File: src/rtl/apb_slave_regs.sv
// APB register slave: eight general registers, a DATA register and two transfer counters.
// Every ACCESS phase is stretched by WAIT_CYCLES; protocol violations raise a sticky flag.
module apb_slave_regs #(
    parameter int unsigned WAIT_CYCLES = 2
) (
    input  logic       pclk,
    input  logic       preset_n,
    input  logic       psel_i,
    input  logic       penable_i,
    input  logic [7:0] paddr_i,
    input  logic       pwrite_i,
    input  logic [7:0] pwdata_i,
    output logic [7:0] prdata_o,
    output logic       pready_o,
    output logic       pslverr_o,
    output logic       proto_err_o
);

    typedef enum logic [0:0] {StIdle, StAccess} state_e;

    localparam logic [3:0] WaitLast = 4'(WAIT_CYCLES);

    state_e     state_q, state_d;
    logic [7:0] addr_q;
    logic       write_q;
    logic [3:0] wait_cnt_q, wait_cnt_d;
    logic       proto_err_q, proto_err_d;
    logic [7:0] regs_q [8];
    logic [7:0] data_q;
    logic [7:0] wr_cnt_q;
    logic [7:0] rd_cnt_q;

    logic       latch;
    logic       complete;
    logic       is_cnt;
    logic       mapped;
    logic       err;
    logic [7:0] rd_val;

    // Decode works only on the latched address, so ACCESS-phase address changes are ignored.
    assign is_cnt = (addr_q == 8'hF0) || (addr_q == 8'hF1);
    assign mapped = (addr_q < 8'h08) || (addr_q == 8'hAB) || is_cnt;
    assign err    = !mapped || (write_q && is_cnt);

    always_comb begin
        rd_val = 8'h00;
        if (addr_q < 8'h08) begin
            rd_val = regs_q[addr_q[2:0]];
        end else if (addr_q == 8'hAB) begin
            rd_val = data_q;
        end else if (addr_q == 8'hF0) begin
            rd_val = wr_cnt_q;
        end else if (addr_q == 8'hF1) begin
            rd_val = rd_cnt_q;
        end
    end

    assign pready_o    = (state_q == StAccess) && (wait_cnt_q == WaitLast);
    assign pslverr_o   = pready_o && err;
    assign prdata_o    = (pready_o && !write_q && !err) ? rd_val : 8'h00;
    assign proto_err_o = proto_err_q;
    assign complete    = pready_o && psel_i && penable_i;

    always_comb begin
        state_d     = state_q;
        wait_cnt_d  = wait_cnt_q;
        proto_err_d = proto_err_q;
        latch       = 1'b0;
        unique case (state_q)
            StIdle: begin
                if (psel_i && !penable_i) begin
                    latch      = 1'b1;
                    wait_cnt_d = 4'd0;
                    state_d    = StAccess;
                end else if (psel_i && penable_i) begin
                    proto_err_d = 1'b1;
                end
            end
            StAccess: begin
                if (!psel_i || !penable_i) begin
                    proto_err_d = 1'b1;
                    state_d     = StIdle;
                end else if (pready_o) begin
                    state_d = StIdle;
                end else begin
                    wait_cnt_d = wait_cnt_q + 4'd1;
                end
            end
            default: state_d = StIdle;
        endcase
    end

    always_ff @(posedge pclk or negedge preset_n) begin
        if (!preset_n) begin
            state_q     <= StIdle;
            addr_q      <= 8'h00;
            write_q     <= 1'b0;
            wait_cnt_q  <= 4'd0;
            proto_err_q <= 1'b0;
        end else begin
            state_q     <= state_d;
            wait_cnt_q  <= wait_cnt_d;
            proto_err_q <= proto_err_d;
            if (latch) begin
                addr_q  <= paddr_i;
                write_q <= pwrite_i;
            end
        end
    end

    // Erroneous completions leave registers and counters untouched.
    always_ff @(posedge pclk or negedge preset_n) begin
        if (!preset_n) begin
            for (int i = 0; i < 8; i++) begin
                regs_q[i] <= 8'h00;
            end
            data_q   <= 8'h00;
            wr_cnt_q <= 8'h00;
            rd_cnt_q <= 8'h00;
        end else if (complete && !err) begin
            if (write_q) begin
                if (addr_q < 8'h08) begin
                    regs_q[addr_q[2:0]] <= pwdata_i;
                end else begin
                    data_q <= pwdata_i;
                end
                wr_cnt_q <= wr_cnt_q + 8'd1;
            end else begin
                rd_cnt_q <= rd_cnt_q + 8'd1;
            end
        end
    end

endmodule
File: config.mk
export PLATFORM = ihp-sg13g2
export DESIGN_NAME = apb_slave_regs
export DESIGN_NICKNAME = d
export VERILOG_FILES = /design/src/rtl/apb_slave_regs.sv
export SDC_FILE = /design/constraint.sdc
export NUM_CORES = 1
export LEC_CHECK = 0
export ABC_CLOCK_PERIOD_IN_PS = 2300
export BUFFER_PORTS_ARGS = -buffer_cell sg13g2_buf_2
export CORE_UTILIZATION = 31
export DETAILED_ROUTE_END_ITERATION = 8
export HOLD_SLACK_MARGIN = 0.05
export PLACE_DENSITY_LB_ADDON = 0.1
export SLEW_MARGIN = 0
export SYNTH_ARGS = -nofsm -noshare
export SYNTH_HDL_FRONTEND = slang
export SYNTH_SLANG_ARGS = --single-unit
File: constraint.sdc
create_clock -name pclk -period 2.3 [get_ports pclk]
set_input_delay 0.23 -clock pclk [delete_from_list [all_inputs] [get_ports pclk]]
set_output_delay 0.23 -clock pclk [all_outputs]
set_load 0.05 [all_outputs]
==> results of run 1 <==
## per-layer routing
metal	vias up	wire length, um	global-route usage, %
Metal5	-	0	0
Metal4	0	133	0
Metal3	44	9198	10.37
Metal2	1694	9425	13.50
Metal1	1815	-	-
## registers in the layout (all words and copies together), names as in the netlist
signal	cells
write_q	1
addr_q	8
wr_cnt_q	8
regs_q	64
wait_cnt_q	4
rd_cnt_q	8
proto_err_o	1
data_q	8
state_q	1
## cells in the final DEF (no fill, tap or decap), types with 6 or more instances in the layout
master	instances
inv_1	27
nand4_1	13
a221oi_1	6
nand2_1	23
mux4_1	6
nand3_1	13
xor2_1	11
nor4_1	7
nor3_1	11
and2_1	10
a22oi_1	11
buf_1	47
nor2_1	6
o21ai_1	18
buf_2	33
mux2_1	97
nor2b_1	7
dfrbpq_1	103
buf_16	16
xnor2_1	6
a21oi_1	21
## cell type report
cell class / instances / area share, %
Clock buffer: 17 / 7.163
Inverter: 18 / 0.9365
Timing Repair Buffer: 80 / 6.122
Multi-Input combinational cell: 287 / 37.08
Clock inverter: 9 / 0.4683
Sequential cell: 103 / 48.23
## through the flow
step           instances  hold slack [ps]
5_1_grt              514            72.54
3_5_place_dp         488            269.3
4_1_cts              514            76.83
6_report             514            93.07
3_3_place_gp         488            269.4
2_1_floorplan        450            255.6
## power breakdown
group	switching [W]	total, W	internal (W)
combinational	0.000210	0.000380	0.000171
sequential	0.0000617	0.00258	0.00252
clock	0.000549	0.00160	0.00105
## critical path, delay by kind of cell, from the launching register on
family,cells,cell delay [ps]
simple gates,2,350
flops,1,290
compound gates,3,300
buf+inv,3,620
## worst paths after layout
kind	endpoint	slack (ps)
worst max-delay path	prdata_o[2]	220
worst min-delay path	addr_q[0]$_DFFE_PN0P_	90
worst max register to register	regs_q[51]$_DFFE_PN0P_	560
worst min register to register	rd_cnt_q[7]$_DFFE_PN0P_	280
max in group asynchronous	addr_q[5]$_DFFE_PN0P_	1440
min in group asynchronous	regs_q[24]$_DFFE_PN0P_	170
## cells by family after synthesis
kind of cell	after synthesis
flip-flops	103
buffers and inverters	60
AO/OA/AOI/OAI	58
AND/OR/NAND/NOR	109
multiplexers	103
XOR/XNOR	17
==> metrics.md, run 1 <==
| Metric | Value |
|---|---|
| Status | `finished with violations` |
| Failing checks | `fanout limit` |
| Pin count of the biggest net entering global routing | `17` |
| RSZ-0062 raised after global routing | `no` |
| Drt drc | `0` |
| Drt pass-1 iters | `4` |
| Footprint of the multi-input gates | `between 3000 and 4000 um2` |
| Final period util | `90.62%` |
| TNS Setup | `0 ps` |
| Leakage power | `1258 nW` |
| Total power | `approximately 0.0046 W` |
| Syn Nets | `471` |
| Worst reg2reg path depth | `6` |
| Htree depth | `4` |
| Biggest area consumer among synthesized cells | `dfrbpq_1` |
| Worst slew pin tran | `661.3 ps` |
| Reg-to-reg startpoint | `state_q$_DFF_PN0_` |
| Crit path DAT | `1850 ps` |
| Die width | `210.1 um` |
| Hold Buf Count CTS | `0` |
| Layout Nets | `528` |
| Wirelength per Cell | `36.49 um` |
| TritonCTS Buffers | `17` |
| CP startpoint | `addr_q[1]$_DFFE_PN0P_` |
| I/O Pins | `32` |
| Final setup margin | `215.7 ps` |
| Wirelength, routed | `18.76 mm` |
| Placed instance area | `between 9000 and 10000 um2` |
| Gates resized, CTS repair | `0` |
| Max VDD drop | `0.005547 V` |
| Clock transition at path regs | `30 ps` |
| CP most frequent cell | `buf_1` |
| PortBufs | `31` |
| Hold Path Origin | `paddr_i[0]` |
| Crit path capture type | `output pin` |
| Slew Viols, Final | `0` |
| Num Clock Sinks | `just over 100` |
| Most used flip-flop cell after synthesis | `dfrbpq_1` |
| Synthesized-area fraction occupied by and/or/nand/nor cells | `11.13%` |
| Post-synthesis sequential area ratio | `a little over half` |
| # Taps | `0` |
| CTS Buffer Depth | `2` |
| Share of Yosys cell area claimed by the top area cell type | `53.07%` |
| Site row count | `45` |
| Synth Area per Inst | `around 21 um2` |
| Clk Latency, worst-skew pair | `300 ps` |
| Worst-path maximum fanout | `8` |
| Full die area | `about 44000 um2` |
| Routability cong. | `0.4656` |
| Post-Layout Inst Area | `~10000 um2` |
| Antenna violations before repair | `0` |
| DPL Wire Length | `approximately 14 mm` |
| Number of routed nets with antenna violations | `0` |
| Synth Register Bits | `103` |
| Vias in the first global route | `3902` |
| Area Growth Syn to Fin | `10.04%` |
| WP data required | `2070 ps` |
| CP max stage delay | `290 ps` |
| Hold crit path type | `input pin to flip-flop` |
| TritonCTS clock tree | `done` |
| Compound-gate portion of the synthesized area | `6.160%` |
| Yosys Warn Count | `1` |
| Max_slew headroom | `73.62%` |
| Congestion Overflow GR | `0` |
| Setup CP Type | `flip-flop to output pin` |
| Final setup violation count | `0` |
| PD cells | `roughly 440 nW/um2` |
| Initial drt markers | `233` |
| Vias/cell | `6.912` |
| Post CTS Setup Buffer Count | `0` |
| Post-synthesis mux area share | `between 20% and 30%` |
| Minimum clock period | `2084 ps` |
| Most common cell in the netlist | `dfrbpq_1` |
| Ratio of cells with drive above 1 in the final layout | `11.28%` |
| Vias | `~3600` |
| Hold Path Depth | `3` |
| GRT Total Usage | `5.896%` |
| Commonest cells in the synthesized netlist | `dfrbpq_1 (103), mux2_1 (97), nand2_1 (23)` |
| Worst-path cell chain | `buf_1 -> buf_1 -> and2_1 -> a22oi_1 -> nor3_1 -> a221oi_1 -> a21oi_1 -> buf_2` |
| N_diodes | `0` |
| Post-layout util | `35.20%` |
| Max Cap Viol | `0` |
| Largest family of logic cells by synthesized area | `multiplexers` |
| Die extent in y | `210.1 um` |
| Crit start category | `flip-flop` |
| Area contributors post-synth | `dfrbpq_1 (53%), mux2_1 (19%), mux4_1 (2.4%)` |
| Seq. cell area | `5046 um2` |
| Critical path's slowest cell | `dfrbpq_1` |
| Mapped cell area | `between 9000 and 10000 um2` |
| CTS root buf | `buf_8` |
| Post-Synthesis Cells | `450` |
| Fmax | `479.8 MHz` |
| Clock skew | `about 2.2 ps` |
| Core Area | `between 20000 and 30000 um2` |
| Final Hold Fails | `0` |
| Pre-CTS WS | `451.1 ps` |
| Yosys cell types | `34` |
| Xor-xnor portion of the synthesized cell area | `2.596%` |
| Max-fanout violation count | `1` |
| FILL cells | `1879` |
| Starting density of the core | `a little under a third` |
| First-pass GRT wire length | `about 29 mm` |
Power figures use the tool's default switching activity.
==> run 2: changes to the inputs <==
- PLACE_DENSITY_LB_ADDON: 0.1 -> unset
==> metrics.md, run 2 (synthesis gave the netlist of run 1 again) <==
| Metric | Value |
|---|---|
| Clock transition at path regs | `30 ps (about the same)` |
| Setup CP Type | `flip-flop to output pin (unchanged)` |
| Final Hold Fails | `0 (unchanged)` |
| Critical path's slowest cell | `nor4_2 (was dfrbpq_1)` |
| Minimum clock period | `2008 ps (was 2084 ps)` |
| Reg-to-reg startpoint | `addr_q[5]$_DFFE_PN0P_ (was state_q$_DFF_PN0_)` |
| Footprint of the multi-input gates | `3879 um2 (unchanged)` |
| Pin count of the biggest net entering global routing | `17 (unchanged)` |
| Slew Viols, Final | `0 (unchanged)` |
| Post CTS Setup Buffer Count | `0 (unchanged)` |
| Max reg flops | `64 (unchanged)` |
| Clock network power share | `34.8% (was 35.2%)` |
| FILL cells | `1830 (was 1879)` |
| Die width | `210.1 um (unchanged)` |
| CP max stage delay | `280 ps (was 290 ps)` |
| Combinational Power Share | `8.7% (was 8.3%)` |
| Gates resized, CTS repair | `0 (unchanged)` |
| # Taps | `0 (unchanged)` |
| GRT Total Usage | `5.375% (was 5.896%)` |
| Crit start category | `flip-flop (unchanged)` |
| Number of routed nets with antenna violations | `0 (unchanged)` |
| Max Cap Viol | `0 (unchanged)` |
| Initial drt markers | `210 (was 233)` |
| Hold Buf Count CTS | `0 (unchanged)` |
| Leakage power | `1267 nW (was 1258 nW)` |
| PD cells | `433.4 nW/um2 (was 436.1 nW/um2)` |
| Starting density of the core | `31.99% (unchanged)` |
| Wirelength, routed | `17.31 mm (was 18.76 mm)` |
| N_diodes | `0 (unchanged)` |
| Worst-path maximum fanout | `8 (unchanged)` |
| Layout Nets | `532 (was 528)` |
| I/O Pins | `32 (unchanged)` |
| Wirelength per Cell | `33.42 um (was 36.49 um)` |
| Seq. cell area | `5046 um2 (unchanged)` |
| Congestion Overflow GR | `0 (unchanged)` |
| DPL Wire Length | `12.71 mm (was 13.94 mm)` |
| Total power | `0.004548 W (was 0.004563 W)` |
| Site row count | `45 (unchanged)` |
| Hold crit path type | `input pin to flip-flop (unchanged)` |
| Post-layout util | `35.31% (was 35.20%)` |
| Hold Path Origin | `paddr_i[2] (was paddr_i[0])` |
| Ratio of cells with drive above 1 in the final layout | `11.58% (was 11.28%)` |
| TNS Setup | `0 ps (unchanged)` |
| Antenna violations before repair | `0 (unchanged)` |
| Drt pass-1 iters | `4 (unchanged)` |
| Register share of total power | `56.5% (about the same)` |
| PortBufs | `31 (unchanged)` |
| TritonCTS Buffers | `17 (unchanged)` |
| Most flop-heavy register | `regs_q (unchanged)` |
| CP bufs+invs | `1 (was 3)` |
| Full die area | `44150 um2 (unchanged)` |
| P_int | `0.003744 W (was 0.003741 W)` |
| Placed instance area | `9696 um2 (was 9663 um2)` |
| Failing checks | `fanout limit (unchanged)` |
| RSZ-0062 raised after global routing | `no (unchanged)` |
| CP startpoint | `addr_q[2]$_DFFE_PN0P_ (was addr_q[1]$_DFFE_PN0P_)` |
| Commonest non-fill, non-tap cell in the layout | `dfrbpq_1 (unchanged)` |
| WP data required | `2070 ps (about the same)` |
| Max_slew headroom | `82.38% (was 73.62%)` |
| First-pass GRT wire length | `26.81 mm (was 28.63 mm)` |
| Clock skew | `13.34 ps (was 2.159 ps)` |
| Final period util | `87.31% (was 90.62%)` |
| CTS Buffer Depth | `2 (unchanged)` |
| Vias in the first global route | `3762 (was 3902)` |
| Worst slew pin tran | `441.7 ps (was 661.3 ps)` |
| Drt drc | `0 (unchanged)` |
| Num Clock Sinks | `103 (unchanged)` |
| Status | `finished with violations (unchanged)` |
| Worst-path cell chain | `nand2b_1 -> nor4_2 -> or3_1 -> nand2_2 -> a21oi_1 -> buf_2 (was buf_1 -> buf_1 -> and2_1 -> a22oi_1 -> nor3_1 -> a221oi_1 -> a21oi_1 -> buf_2)` |
| Psw | `0.0008031 W (was 0.0008206 W)` |
| Final hold slack | `94.74 ps (was 93.07 ps)` |
| TritonCTS clock tree | `done (unchanged)` |
| Post-Layout Inst Area | `10490 um2 (was 10460 um2)` |
| Most frequent cells in the layout | `dfrbpq_1 (103), mux2_1 (97), buf_1 (49), buf_2 (35), inv_1 (27) (was dfrbpq_1 (103), mux2_1 (97), buf_1 (47), buf_2 (33), inv_1 (27))` |
| Area Growth Syn to Fin | `10.38% (was 10.04%)` |
| Vias/cell | `7.000 (was 6.912)` |
| Fmax | `498.0 MHz (was 479.8 MHz)` |
| Crit path capture type | `output pin (unchanged)` |
| Max-fanout violation count | `1 (unchanged)` |
| Crit path DAT | `1780 ps (was 1850 ps)` |
| Sw frac | `17.66% (was 17.98%)` |
| Vias | `3626 (was 3553)` |
| Max VDD drop | `0.003565 V (was 0.005547 V)` |
| Clk Latency, worst-skew pair | `300 ps (about the same)` |
| Routability cong. | `0.4571 (was 0.4656)` |
| CTS root buf | `buf_8 (unchanged)` |
| Core Area | `29720 um2 (unchanged)` |
| Final setup violation count | `0 (unchanged)` |
| CP delay by family, top | `simple AND/OR/NAND/NOR gates (was buffers and inverters)` |
| Htree depth | `4 (unchanged)` |
| Die extent in y | `210.1 um (unchanged)` |
==> run 2: stage by stage <==
stage	std cells	setup WS, ps
2_1_floorplan	450	835.3
3_3_place_gp	492	572.4
3_5_place_dp	492	522.0
4_1_cts	518	272.3
5_1_grt	518	91.86
6_report	518	291.8
==> run 2: worst paths after layout <==
kind / to / slack [ps] / cells after the start
hold / removal: addr_q[2]$_DFFE_PN0P_ / 90 / 3
max in group asynchronous: regs_q[18]$_DFFE_PN0P_ / 1400 / 4
hold reg to reg: wr_cnt_q[7]$_DFFE_PN0P_ / 280 / 1
min in group asynchronous: proto_err_o$_DFFE_PN0P_ / 190 / 1
setup reg to reg: data_q[4]$_DFFE_PN0P_ / 510 / 6
setup / recovery: prdata_o[5] / 290 / 6
==> run 2: power groups by stage <==
stage | sequential, W | combinational [W] | clock [W]
after floorplan | 0.00257 | 0.000302 | 0
after global placement | 0.00259 | 0.000389 | 0
after detailed placement | 0.00259 | 0.000394 | 0
after CTS | 0.00257 | 0.000396 | 0.00160
after global routing | 0.00258 | 0.000431 | 0.00166
final | 0.00257 | 0.000397 | 0.00158
==> run 2: layer usage <==
metal	global-route usage [%]	vias up	wire length, um
Metal2	13.51	1720	9044
Metal4	0	0	610
Metal3	8.525	83	7653
Metal1	-	1823	-
Metal5	0	-	0
==> run 2: layout make-up <==
class,instances,share of cell area [%]
timing repair buffer,84,6.414
sequential,103,48.08
clock inverter,9,0.4668
inverter,18,0.9336
clock buffer,17,7.140
multi-input combinational,287,36.96
==> run 2: worst min-delay path: cells and delay by family <==
family,cells,cell delay [ps]
AOI/OAI and AO/OA,1,40
buffers and inverters,1,60
and+or+nand+nor,1,30
==> run 3: changes to the inputs <==
- CTS_BUF_LIST: unset -> sg13g2_buf_16
==> metrics.md, run 3 (synthesis gave the netlist of run 1 again) <==
| Metric | Value |
|---|---|
| Status | `finished with violations (unchanged)` |
| Failing checks | `fanout limit (unchanged)` |
| TritonCTS Buffers | `17 (unchanged)` |
| Routability cong. | `0.4571 (unchanged)` |
| I/O Pins | `32 (unchanged)` |
| Worst-path cell chain | `nand2b_1 -> nor4_2 -> or3_1 -> nand2_2 -> a21oi_1 -> buf_2 (unchanged)` |
| Max_slew headroom | `82.00% (was 82.38%)` |
| Wirelength, routed | `17.30 mm (was 17.31 mm)` |
| Post-Layout Inst Area | `10520 um2 (was 10490 um2)` |
| Drt drc | `0 (unchanged)` |
| Final Hold Fails | `0 (unchanged)` |
| Ratio of cells with drive above 1 in the final layout | `11.58% (unchanged)` |
| Total power | `0.004575 W (was 0.004548 W)` |
| Critical path's slowest cell | `nor4_2 (unchanged)` |
| PortBufs | `31 (unchanged)` |
| RSZ-0062 raised after global routing | `no (unchanged)` |
| CTS Buffer Depth | `2 (unchanged)` |
| Final period util | `82.84% (was 87.31%)` |
| Final setup violation count | `0 (unchanged)` |
| Antenna violations before repair | `0 (unchanged)` |
| Leakage power | `1266 nW (was 1267 nW)` |
| Vias in the first global route | `3765 (was 3762)` |
| Gates resized, CTS repair | `0 (unchanged)` |
| Starting density of the core | `31.99% (unchanged)` |
| Die extent in y | `210.1 um (unchanged)` |
| Vias/cell | `7.015 (was 7.000)` |
| Most frequent cells in the layout | `dfrbpq_1 (103), mux2_1 (97), buf_1 (49), buf_2 (35), inv_1 (27) (unchanged)` |
| Htree depth | `4 (unchanged)` |
| Max Cap Viol | `0 (unchanged)` |
| Initial drt markers | `214 (was 210)` |
| Setup CP Type | `flip-flop to output pin (unchanged)` |
| DPL Wire Length | `12.71 mm (unchanged)` |
| Worst-path maximum fanout | `8 (unchanged)` |
| Vias | `3634 (was 3626)` |
| Number of routed nets with antenna violations | `0 (unchanged)` |
| Max reg flops | `64 (unchanged)` |
| GRT Total Usage | `5.356% (was 5.375%)` |
| Max-fanout violation count | `1 (unchanged)` |
| Worst slew pin tran | `451.4 ps (was 441.7 ps)` |
| TritonCTS clock tree | `done (unchanged)` |
| Crit path capture type | `output pin (unchanged)` |
| Pin count of the biggest net entering global routing | `17 (unchanged)` |
| Area Growth Syn to Fin | `10.61% (was 10.38%)` |
| Placed instance area | `9696 um2 (unchanged)` |
| TNS Setup | `0 ps (unchanged)` |
| Layout Nets | `532 (unchanged)` |
| Drt pass-1 iters | `4 (unchanged)` |
| Site row count | `45 (unchanged)` |
| Minimum clock period | `1905 ps (was 2008 ps)` |
| Fmax | `524.9 MHz (was 498.0 MHz)` |
| Hold crit path type | `input pin to flip-flop (unchanged)` |
| Core Area | `29720 um2 (unchanged)` |
| Post CTS Setup Buffer Count | `0 (unchanged)` |
| Max VDD drop | `0.003823 V (was 0.003565 V)` |
| Worst reg2reg path depth | `6 (unchanged)` |
| WP data required | `2070 ps (about the same)` |
| Final Non-Filler Cells | `518 (unchanged)` |
| Commonest non-fill, non-tap cell in the layout | `dfrbpq_1 (unchanged)` |
| Post-layout util | `35.38% (was 35.31%)` |
| Die width | `210.1 um (unchanged)` |
| Num Clock Sinks | `103 (unchanged)` |
| First-pass GRT wire length | `26.78 mm (was 26.81 mm)` |
| Placed Instances | `492 (unchanged)` |
| CTS root buf | `buf_16 (was buf_8)` |
| N_diodes | `0 (unchanged)` |
| Wirelength per Cell | `33.40 um (was 33.42 um)` |
| Clk Latency, worst-skew pair | `220 ps (was 300 ps)` |
| Most flop-heavy register | `regs_q (unchanged)` |
| Hold Buf Count CTS | `0 (unchanged)` |
| PD cells | `435.1 nW/um2 (was 433.4 nW/um2)` |
| Crit start category | `flip-flop (unchanged)` |
| Slew Viols, Final | `0 (unchanged)` |
| CP max stage delay | `280 ps (about the same)` |
| Full die area | `44150 um2 (unchanged)` |
| Hold Path Depth | `3 (unchanged)` |
| Crit path DAT | `1680 ps (was 1780 ps)` |
| Clock transition at path regs | `30 ps (about the same)` |
| # Taps | `0 (unchanged)` |
| Clock skew | `13.77 ps (was 13.34 ps)` |
| Congestion Overflow GR | `0 (unchanged)` |
run 3: cell count changes in the layout (fill, tap and decap cells not counted):
cell,before,now
buf_16,16,17
buf_8,1,0
run 3: stage by stage:
| stage | worst slack (ps) | hold WS (ps) |
|---|---|---|
| 3_3_place_gp | 572.4 | 270.5 |
| 5_1_grt | 176.1 | 145.6 |
| 3_5_place_dp | 522.0 | 279.7 |
| 4_1_cts | 353.6 | 158.3 |
| 6_report | 394.7 | 174.5 |
| 2_1_floorplan | 835.3 | 255.6 |
run 3: metal layers:
layer / wire, um / track usage [%]
Metal2: 8987 / 13.48
Metal3: 7623 / 8.479
Metal4: 657 / 0
Metal5: 32 / 0
run 3: area by class of cell:
class,instances,area (um2)
Inverter,18,97.98
Timing Repair Buffer,84,673.1
Clock inverter,9,48.99
Sequential cell,103,5046
Multi-Input combinational cell,287,3879
Clock buffer,17,771.1
Fill cell,1829,19200
run 3: power breakdown:
group | internal, W | switching, W
logic | 0.000174 | 0.000222
registers | 0.00252 | 0.0000517
clock network | 0.00108 | 0.000529
total | 0.00377 | 0.000803
run 3: path summary, 6_finish.rpt:
kind	startpoint	end	slack [ps]
min in group asynchronous	preset_n	proto_err_o$_DFFE_PN0P_	270
worst max register to register	addr_q[5]$_DFFE_PN0P_	data_q[4]$_DFFE_PN0P_	490
worst min register to register	wr_cnt_q[7]$_DFFE_PN0P_	wr_cnt_q[7]$_DFFE_PN0P_	280
max in group asynchronous	preset_n	regs_q[18]$_DFFE_PN0P_	1320
worst min-delay path	paddr_i[0]	addr_q[0]$_DFFE_PN0P_	170
worst max-delay path	addr_q[2]$_DFFE_PN0P_	prdata_o[5]	390
run 3: critical path: cells and delay by family (launching register included):
kind	cells	cell delay, ps
buffers and inverters	1	190
and+or+nand+nor	4	840
AOI/OAI and AO/OA	1	160
DFF	1	250
